**src/rtl/usb_pkg.sv**
```systemverilog
// Shared USB line-level definitions: line-state enum, dp/dm pairs for the
// full- and low-speed J/K states, and the NRZI next-state helper. Used by
// the transmit encoder and the receive decoder.
package usb_pkg;

  // Bus line state held by the encoder. The fourth code (2'b11) is never
  // produced. Consumers map it to SE0 so the lines can never show dp1/dm1.
  typedef enum logic [1:0] {
    LS_J   = 2'd0,
    LS_K   = 2'd1,
    LS_SE0 = 2'd2
  } line_state_t;

  // Line levels are packed as {dp, dm}.
  typedef logic [1:0] dpdm_t;

  // Full-speed polarity.
  localparam dpdm_t FS_J_DPDM = 2'b10;
  localparam dpdm_t FS_K_DPDM = 2'b01;

  // Low-speed polarity: J and K swap. SE0 is the same in both speeds.
  localparam dpdm_t LS_J_DPDM = 2'b01;
  localparam dpdm_t LS_K_DPDM = 2'b10;

  localparam dpdm_t SE0_DPDM  = 2'b00;

  // NRZI: a data 0 swaps J and K, and a data 1 keeps the current state.
  // The function is defined only for J and K. Any other input restarts at J,
  // which is also how an EOP is terminated.
  function automatic line_state_t nrzi_next(input line_state_t cur,
                                            input logic        data_bit);
    line_state_t nxt;
    nxt = LS_J;
    case (cur)
      LS_J:    nxt = data_bit ? LS_J : LS_K;
      LS_K:    nxt = data_bit ? LS_K : LS_J;
      default: nxt = LS_J;
    endcase
    return nxt;
  endfunction

endpackage : usb_pkg

```
**src/rtl/usb_line_driver.sv**
```systemverilog
// Combinational mapping from line_state_t to the D+/D- levels.
// Polarity option: define USB_ENCODER_LOW_SPEED_EN for low-speed J/K
// polarity. When it is undefined, the full-speed polarity is used.
module usb_line_driver
  import usb_pkg::*;
(
  input  line_state_t state_i,
  output logic        dp_o,
  output logic        dm_o
);

  dpdm_t j_dpdm;
  dpdm_t k_dpdm;
  dpdm_t dpdm;

`ifdef USB_ENCODER_LOW_SPEED_EN
  assign j_dpdm = LS_J_DPDM;
  assign k_dpdm = LS_K_DPDM;
`else
  assign j_dpdm = FS_J_DPDM;
  assign k_dpdm = FS_K_DPDM;
`endif

  // Decode the line state to its dp/dm pair. The unused code drives SE0.
  always_comb begin
    // NOTE: assigning a default before the case guarantees that every path
    // writes dpdm, so no latch is inferred when a new state is added.
    dpdm = SE0_DPDM;
    case (state_i)
      LS_J:    dpdm = j_dpdm;
      LS_K:    dpdm = k_dpdm;
      LS_SE0:  dpdm = SE0_DPDM;
      default: dpdm = SE0_DPDM;
    endcase
  end

  assign dp_o = dpdm[1];
  assign dm_o = dpdm[0];

endmodule : usb_line_driver

```
**src/rtl/usb_tx_encoder.sv**
```systemverilog
// USB 1.x transmit line encoder. It turns the bit-stuffed serial stream into
// NRZI-coded D+/D- levels and inserts SE0 for the end of packet. The only
// state is the 2-bit line-state register. The line driver decodes that
// register to the pins, so the outputs change only on strobe or reset edges.
// Polarity option: USB_ENCODER_LOW_SPEED_EN (see usb_line_driver).
module usb_tx_encoder
  import usb_pkg::*;
(
  input  logic clk,
  input  logic n_rst,         // synchronous, active-high despite its name
  input  logic serial_in,
  input  logic shift_strobe,
  input  logic send_eop,
  output logic dp_out,
  output logic dm_out
);

  line_state_t state_q;
  line_state_t state_d;

  // State register. A reset returns the line to idle J and discards any
  // pending toggle or EOP.
  always_ff @(posedge clk) begin
    // NOTE: sequential state uses non-blocking assignments, so every flop
    // samples its pre-edge inputs regardless of the order of the blocks.
    if (n_rst) begin
      state_q <= LS_J;
    end else begin
      state_q <= state_d;
    end
  end

  // Next-state logic. The encoder advances only on a strobe, and EOP takes
  // priority over NRZI. The first bit time after an EOP is always J. NRZI
  // then restarts from that J.
  always_comb begin
    state_d = state_q;
    if (shift_strobe) begin
      if (send_eop) begin
        state_d = LS_SE0;
      end else if (state_q == LS_SE0) begin
        state_d = LS_J;
      end else begin
        state_d = nrzi_next(state_q, serial_in);
      end
    end
  end

  // Output decode. The line driver applies the build's J/K polarity.
  usb_line_driver u_line_driver (
    .state_i (state_q),
    .dp_o    (dp_out),
    .dm_o    (dm_out)
  );

  // The bus must never see dp1/dm1. The state register must never hold the
  // unused code.
  always @(posedge clk) begin
    assert (!(dp_out && dm_out))
      else $error("illegal line level dp=1 dm=1");
    assert (state_q != line_state_t'(2'b11))
      else $error("line-state register holds unused code");
  end

endmodule : usb_tx_encoder

```
**config.mk**
```make
export PLATFORM = asap7
export DESIGN_NAME = usb_tx_encoder
export DESIGN_NICKNAME = d
export VERILOG_FILES = /design/src/rtl/usb_pkg.sv /design/src/rtl/usb_line_driver.sv /design/src/rtl/usb_tx_encoder.sv
export SDC_FILE = /design/constraint.sdc
export NUM_CORES = 1
export LEC_CHECK = 0
export BUFFER_PORTS_ARGS = -buffer_cell BUFx4_ASAP7_75t_R
export CAP_MARGIN = 25
export CORE_AREA = 1 1 5.1 5.3
export CORNER = TC
export CTS_BUF_LIST = BUFx8_ASAP7_75t_R
export DETAILED_ROUTE_END_ITERATION = 10
export DIE_AREA = 0 0 6.1 6.3
export GPL_TIMING_DRIVEN = 0
export PLACE_DENSITY = 0.3
export SETUP_SLACK_MARGIN = 10.0
export SYNTH_ARGS = -nofsm -noshare
export SYNTH_HDL_FRONTEND = slang
export SYNTH_SLANG_ARGS = --single-unit
```
**constraint.sdc**
```tcl
# times in ps, capacitances in fF
create_clock -name clk -period 160 [get_ports clk]
set_clock_uncertainty 15 [all_clocks]
set_input_delay 32 -clock clk [delete_from_list [all_inputs] [get_ports clk]]
set_output_delay 32 -clock clk [all_outputs]
set_load 10 [all_outputs]
```
After elaboration in Yosys (flattened, before gate mapping):

Cells that the tools add are included.

* flip-flop bits (word level): 2
* input port bits: 5
* output and inout bits: 2

* equality and inequality tests: 2
* multiplexer cells: 6
* reductions and logical operators: 1

Operators with widths (count)
* case mux 2 bit (2 select lines): 1
* two-way mux 1 bit: 3
* == test 2 x 1 -> 1 bit (second input constant): 1
* == test 2 bit (second input constant): 1
* logical NOT 2 bit: 1
* two-way mux 2 bit: 1
* case mux 1 bit (2 select lines): 1

Depth between registers and ports, before layout:

Gate-level depths: netlist (run 1).

* word-level depth: 4
* gate-level depth with buffers: 3

Hierarchy:

A second synthesis (run 1) with hierarchy kept.

* cell total of the unflattened synthesis: 16
* area total of the unflattened synthesis: 1.808 um2

Modules (own cells, without submodules)
* usb_tx_encoder: instances 1, cells an instance 13, area each 1.516 um2
* usb_line_driver: instances 1, cells an instance 3, area each 0.292 um2

Worst setup path after synthesis (run 1):

OpenSTA, ideal clock, no wires.

* path kind: flip-flop to flip-flop
* from: register state_q[1]
* to: register state_q[0]
* library setup time: 17.4 ps
* arrival: 143.2 ps
* data required time: 127.6 ps
* path slack: -15.7 ps
* stages on the path, launching flop included: 4
* cell sequence: DFFHQNx1 > AND2x4 > AND3x1 > OA21x2

* longest elaborated chain between the ends: 4
* elaborated cells on any way between the ends: 6

RTL lines
* start: declaration: line usb_tx_encoder.sv:18 `line_state_t state_q;`
* start signal: assignment: line usb_tx_encoder.sv:29 `state_q <= state_d;`
* == test 2 x 1 -> 1 bit or logical NOT 2 bit (tied branches): line usb_pkg.sv:34 `case (cur)`
* case mux 1 bit (2 select lines): line usb_pkg.sv:34
* two-way mux 1 bit *: line usb_tx_encoder.sv:41 `end else if (state_q == LS_SE0) begin`
* two-way mux 2 bit *: line usb_tx_encoder.sv:39 `if (send_eop) begin`

Mark *: on every way between the ends. The rest lies on a longest branch, timed or not.
A chain may end at the register's enable or synchronous reset.

Worst setup path after layout (run 1):

* from: register state_q[0]
* to: output port dm_out

* longest elaborated chain between the ends: 2
* elaborated cells on any way between the ends: 3

RTL lines
* == test 2 x 1 -> 1 bit or logical NOT 2 bit (tied branches): line usb_line_driver.sv:29 `case (state_i)`
* case mux 2 bit (2 select lines) *: line usb_line_driver.sv:29
* end: declaration: line usb_tx_encoder.sv:15 `output logic dm_out`

Marked as above.

==> results_dict.tcl, run 1 <==
set metrics [dict create \
    top_register "state_q" \
    total_leakage_power_nw 3.83 \
    synth_area_per_cell_sq_um 0.117 \
    synth_top_area_cell "DFFHQNx1" \
    wl_per_cell_um 0.727 \
    peakVddDrop_mv 3.19 \
    critical_path_class "reg -> out" \
    crit_required_ps 113 \
    crit_buf_inv 2 \
    htree_num_levels 1 \
    fp.coreArea_sq_um 16.4 \
    fin_cells 55 \
    detailed_place_hpwl_um 29.6 \
    synth.distinct_cells 10 \
    post-route-util 0.245 \
    fin_crit_sh 1.29 \
    synth_area_leaders "DFFHQNx1 36%, NOR2x1 11%, AND2x4 8.9%" \
    final_cell_mix "4 x BUFx4, 3 x INVx1, 3 x BUFx8" \
    clk_pin_slew_ps 8 \
    syn_to_final_growth_pct 146 \
    diodes 0 \
    ant_nets 0 \
    clock_latency_ps 40 \
    synth_warnings 1 \
    wirelength_um 40 \
    fin_ws_ps -46.2 \
    fp-row-count 15 \
    drc_errors 0 \
    max_freq_mhz 4850 \
    fin_crit_ps 206 \
    syn_inst 14 \
    drtIter0Drc 0 \
    die_x_um 6.10 \
    cp-end-kind "primary output" \
    largest_reg_flops 2 \
    cp-start-kind "flip-flop" \
    layout_commonest_cell "BUFx4" \
    routed-wl-m3_um 18 \
    first_pass_iters 1 \
    outcome "finished with violations" \
    cp_top_family "flip-flops" \
    boundaryPins 7 \
    violations "setup timing" \
    start_util 0.0996 \
    via_per_inst 2.96 \
    die_area_sq_um 38.4 \
    gp_congestion 0.457 \
    cp_cell_sequence "INVx1 > AND2x2 > BUFx6f" \
    cp_slowest_cell "DFFHQNx1" \
    min_path_type "in -> reg" \
    slew_headroom 0.892 \
    route.vias.total 163 \
    grt_pass1_wl_um 66 \
    report.final.hold_viol_count 0 \
    drive_gt1_frac 0.600 \
    final_nets 32 \
    drv_cap 0 \
    pwr_density_cell_nw_per_um2 26800 \
    root_buffer "BUFx8" \
    cts_tree "done" \
    setup_viol 3 \
    grt_start_max_net_pins 4 \
    clk_path_buf_depth 2 \
    synth-seq-cells 2 \
    slew_viol_final 0 \
    worstMarginPinSlew_ps 34.6 \
    wl_m4_um 3 \
    first_global_vias 201 \
    worstPathArrival_ps 159 \
    path_max_fanout 3 \
    wirelength_m2_um 8 \
    cts_sinks 2 \
    placedCellCount 50 \
    syn-cell-area_sq_um 1.63 \
    die_h_um 6.30 \
    cts_buffers 3 \
    rsz0062_at_grt "yes" \
    portBuffers 6 \
    grt_overflow 0 \
    hold_buffers 0 \
    reg_top3 "state_q x2" \
    yosysSeqAreaShare 0.357 \
    synth_fp_nets 19 \
    grt_usage 0.0169 \
    yosysTopAreaCellShare 0.357 \
    critical-path-max-stage-delay_ps 58 \
    p_total_mw 0.108 \
]
-- cell type report --
cell class,count,area (sq um)
fill,91,12.4
timing repair buffer,8,0.991
multi-input combinational,9,0.919
tap,30,0.875
sequential,2,0.583
clock buffer,3,0.525
inverter,3,0.131
-- path summary, 6_finish.rpt --
check / from / end / slack [ps] / cells after the start
min: n_rst / state_q[0] / 8 / 3
max: state_q[0] / dm_out / -46 / 3
max reg2reg: state_q[0] / state_q[0] / -3 / 4
min reg2reg: state_q[0] / state_q[0] / 82 / 3
-- cell usage after synthesis --
cell type / n
NAND2x1: 1
AO32x1: 1
AND2x4: 1
NOR2x1: 2
DFFHQNx1: 2
OA211x2: 1
INVx1: 3
OA21x2: 1
AND2x2: 1
AND3x1: 1
-- per-layer routing --
metal | up-vias | GRT usage | share of wire
M1 | 68 | - | -
M2 | 74 | 0.0132 | 0.20
M3 | 12 | 0.0277 | 0.45
M4 | 9 | 0.00573 | 0.075
M5 | 0 | 0.0392 | 0.25
M6 | 0 | 0 | 0
M7 | - | 0 | 0
-- kinds of logic (layout without fill, tap and decap cells) --
family / after synthesis / count (layout) / synth area share
AO/OA/AOI/OAI: 3 / 3 / 0.205
buffers and inverters: 3 / 14 / 0.0804
flip-flops: 2 / 2 / 0.357
AND/OR/NAND/NOR: 6 / 6 / 0.357
-- where the power goes --
part           total, mW  switching (mW)  internal (mW)
logic             0.0175         0.00763        0.00987
clock network     0.0735          0.0107         0.0629
registers         0.0168        0.000777         0.0160
total              0.108          0.0191         0.0887
-- through the flow --
stage / hold WS (ps) / worst slack [ps] / area (sq um) / setup TNS, ps
floorplan: 26.8 / -13.8 / 1.63 / -13.8
global placement: 51.4 / -18.3 / 3.12 / -37.0
detailed placement: 50.8 / -17.0 / 3.12 / -32.0
CTS: 8.39 / -46.5 / 4.02 / -84.6
global route: 8.66 / -49.5 / 4.02 / -93.2
finish: 8.24 / -46.2 / 4.02 / -83.5
-- worst min-delay path, cell delays in order --
cell and delay, ps:
BUFx4 19, INVx1 8, OA21x2 16
-- timing repair --
| item | 4_1_cts | 5_1_grt |
|---|---|---|
| resized for setup | 5 | 0 |
| gates cloned | 0 | 0 |
| pin swaps | 3 | 1 |
| setup buffers | 2 | 0 |
| endpoints found under the hold margin | 0 | 0 |
| setup endpoints to repair | 3 | 3 |
Power figures use the tool's default switching activity.
==> inputs of run 2 (changes only) <==
SKIP_CTS_REPAIR_TIMING = 1   (was not set)
==> run 2 against run 1 <==
The run still ends with setup timing unresolved. Final area shrank 2.2%. Critical path depth did not move. Sequential share of layout area is 0.32 points higher. Worst setup slack lost 3.4 ps. Non-clock buffer count fell by 1. Die area stayed put. Routed wire length unchanged. Critical endpoint unchanged.
==> results_dict.tcl, run 2 (synthesis results as in run 1) <==
set metrics [dict create \
    max_freq_mhz 4770 \
    diodes 0 \
    cp_top_family "flip-flops" \
    violations "setup timing" \
    cts_tree "done" \
    post-route-util 0.240 \
    crit_path_start "state_q[0]" \
    r2r_end "state_q[0]" \
    worstMarginPinSlew_ps 37.7 \
    pwr_density_cell_nw_per_um2 27400 \
    worstPathArrival_ps 163 \
    cp_cell_sequence "INVx1 > AND2x2 > BUFx6f" \
    grt_pass1_wl_um 65 \
    die_h_um 6.30 \
    route.vias.total 162 \
    clock_latency_ps 40 \
    fin_crit_ps 210 \
    wirelength_m2_um 8 \
    top_register "state_q" \
    clk_pin_slew_ps 8 \
    pre_cts_ws_ps -17.0 \
    die_x_um 6.10 \
    total_leakage_power_nw 3.64 \
    largest_reg_flops 2 \
    slew_viol_final 0 \
    portBuffers 6 \
    die_area_sq_um 38.4 \
    gp_congestion 0.457 \
    cp_slowest_cell "DFFHQNx1" \
    fp.coreArea_sq_um 16.4 \
    htree_num_levels 1 \
    final_nets 31 \
    crit_required_ps 113 \
    detailed_place_hpwl_um 29.6 \
    cp-start-kind "flip-flop" \
    drive_gt1_frac 0.583 \
    setup_viol 3 \
    reg_top3 "state_q x2" \
    fin_ws_ps -49.6 \
    drv_cap 0 \
    first_global_vias 189 \
    slew_headroom 0.882 \
    cp-end-kind "primary output" \
    grt_start_max_net_pins 5 \
    root_buffer "BUFx8" \
    tns_ps -89.9 \
    grt_usage 0.0167 \
    final_cell_mix "4 x BUFx4, 3 x INVx1, 3 x BUFx8, 2 x NOR2x1, 2 x DFFHQNx1" \
    min_path_type "in -> reg" \
    layout_commonest_cell "BUFx4" \
    via_per_inst 3.00 \
    drtIter0Drc 0 \
    peakVddDrop_mv 3.19 \
    first_pass_iters 1 \
    r2r_start "state_q[1]" \
    critical_path_depth 3 \
    routed-wl-m3_um 17 \
    ff2ff_setup_slack_ps -2 \
    drc_errors 0 \
    crit_buf_inv 2 \
    rsz0062_at_grt "yes" \
    hold_end "state_q[0]" \
    cts_sinks 2 \
    wl_per_cell_um 0.741 \
    critical-path-max-stage-delay_ps 60 \
    outcome "finished with violations" \
    wirelength_um 40 \
    wl_m4_um 2 \
    holdCritStartpoint "n_rst" \
    cts_buffers 3 \
    clk_path_buf_depth 2 \
    syn_to_final_growth_pct 141 \
    boundaryPins 7 \
    fin_crit_sh 1.31 \
    fp-row-count 15 \
    grt_overflow 0 \
    ant_nets 0 \
    ff2ff_path_depth 3 \
    hold_path_depth 3 \
    path_max_fanout 3 \
    critical_path_class "reg -> out" \
    start_util 0.0996 \
    report.final.hold_viol_count 0 \
]
## run 2: cell type report
| class | instances | area, sq um |
|---|---|---|
| Tap cell | 30 | 0.875 |
| Clock buffer | 3 | 0.525 |
| Inverter | 3 | 0.131 |
| Sequential cell | 2 | 0.583 |
| Fill cell | 91 | 12.5 |
| Timing Repair Buffer | 7 | 0.904 |
| Multi-Input combinational cell | 9 | 0.919 |
## run 2: worst register-to-register path, stage by stage, from the launching register on
cell and delay, ps:
DFFHQNx1 61, AND2x4 28, AND3x1 25, OA21x2 21
## run 2: metal layers
layer | track usage | up-vias | share of wire
M1 | - | 66 | -
M2 | 0.0163 | 77 | 0.20
M3 | 0.0252 | 10 | 0.43
M4 | 0.00459 | 9 | 0.050
M5 | 0.0392 | 0 | 0.25
M6 | 0 | 0 | 0
M7 | 0 | - | 0
## run 2: how the worst max path moves through the flow
stage / to / slack, ps
3_3_place_gp: dm_out / -18
5_1_grt: dm_out / -53
2_1_floorplan: state_q[0] / -14
6_report: dm_out / -50
4_1_cts: dm_out / -60
3_5_place_dp: dm_out / -17
## run 2: power breakdown
part           total, mW  internal (mW)  leakage [nW]  switching (mW)
combinational     0.0169        0.00951          2.48         0.00738
clock             0.0740         0.0629         0.716          0.0111
sequential        0.0169         0.0160         0.449        0.000927
total              0.108         0.0884          3.64          0.0194
## run 2: metrics by stage
step           hold WS (ps)  power (mW)  cell area [sq um]  std cells
5_1_grt                8.60       0.112               3.94         54
4_1_cts                8.39       0.105               3.65         53
6_report               8.14       0.108               3.94         54
3_3_place_gp           51.4      0.0308               3.12         50
2_1_floorplan          26.8      0.0254               1.63         14
3_5_place_dp           50.8      0.0307               3.12         50
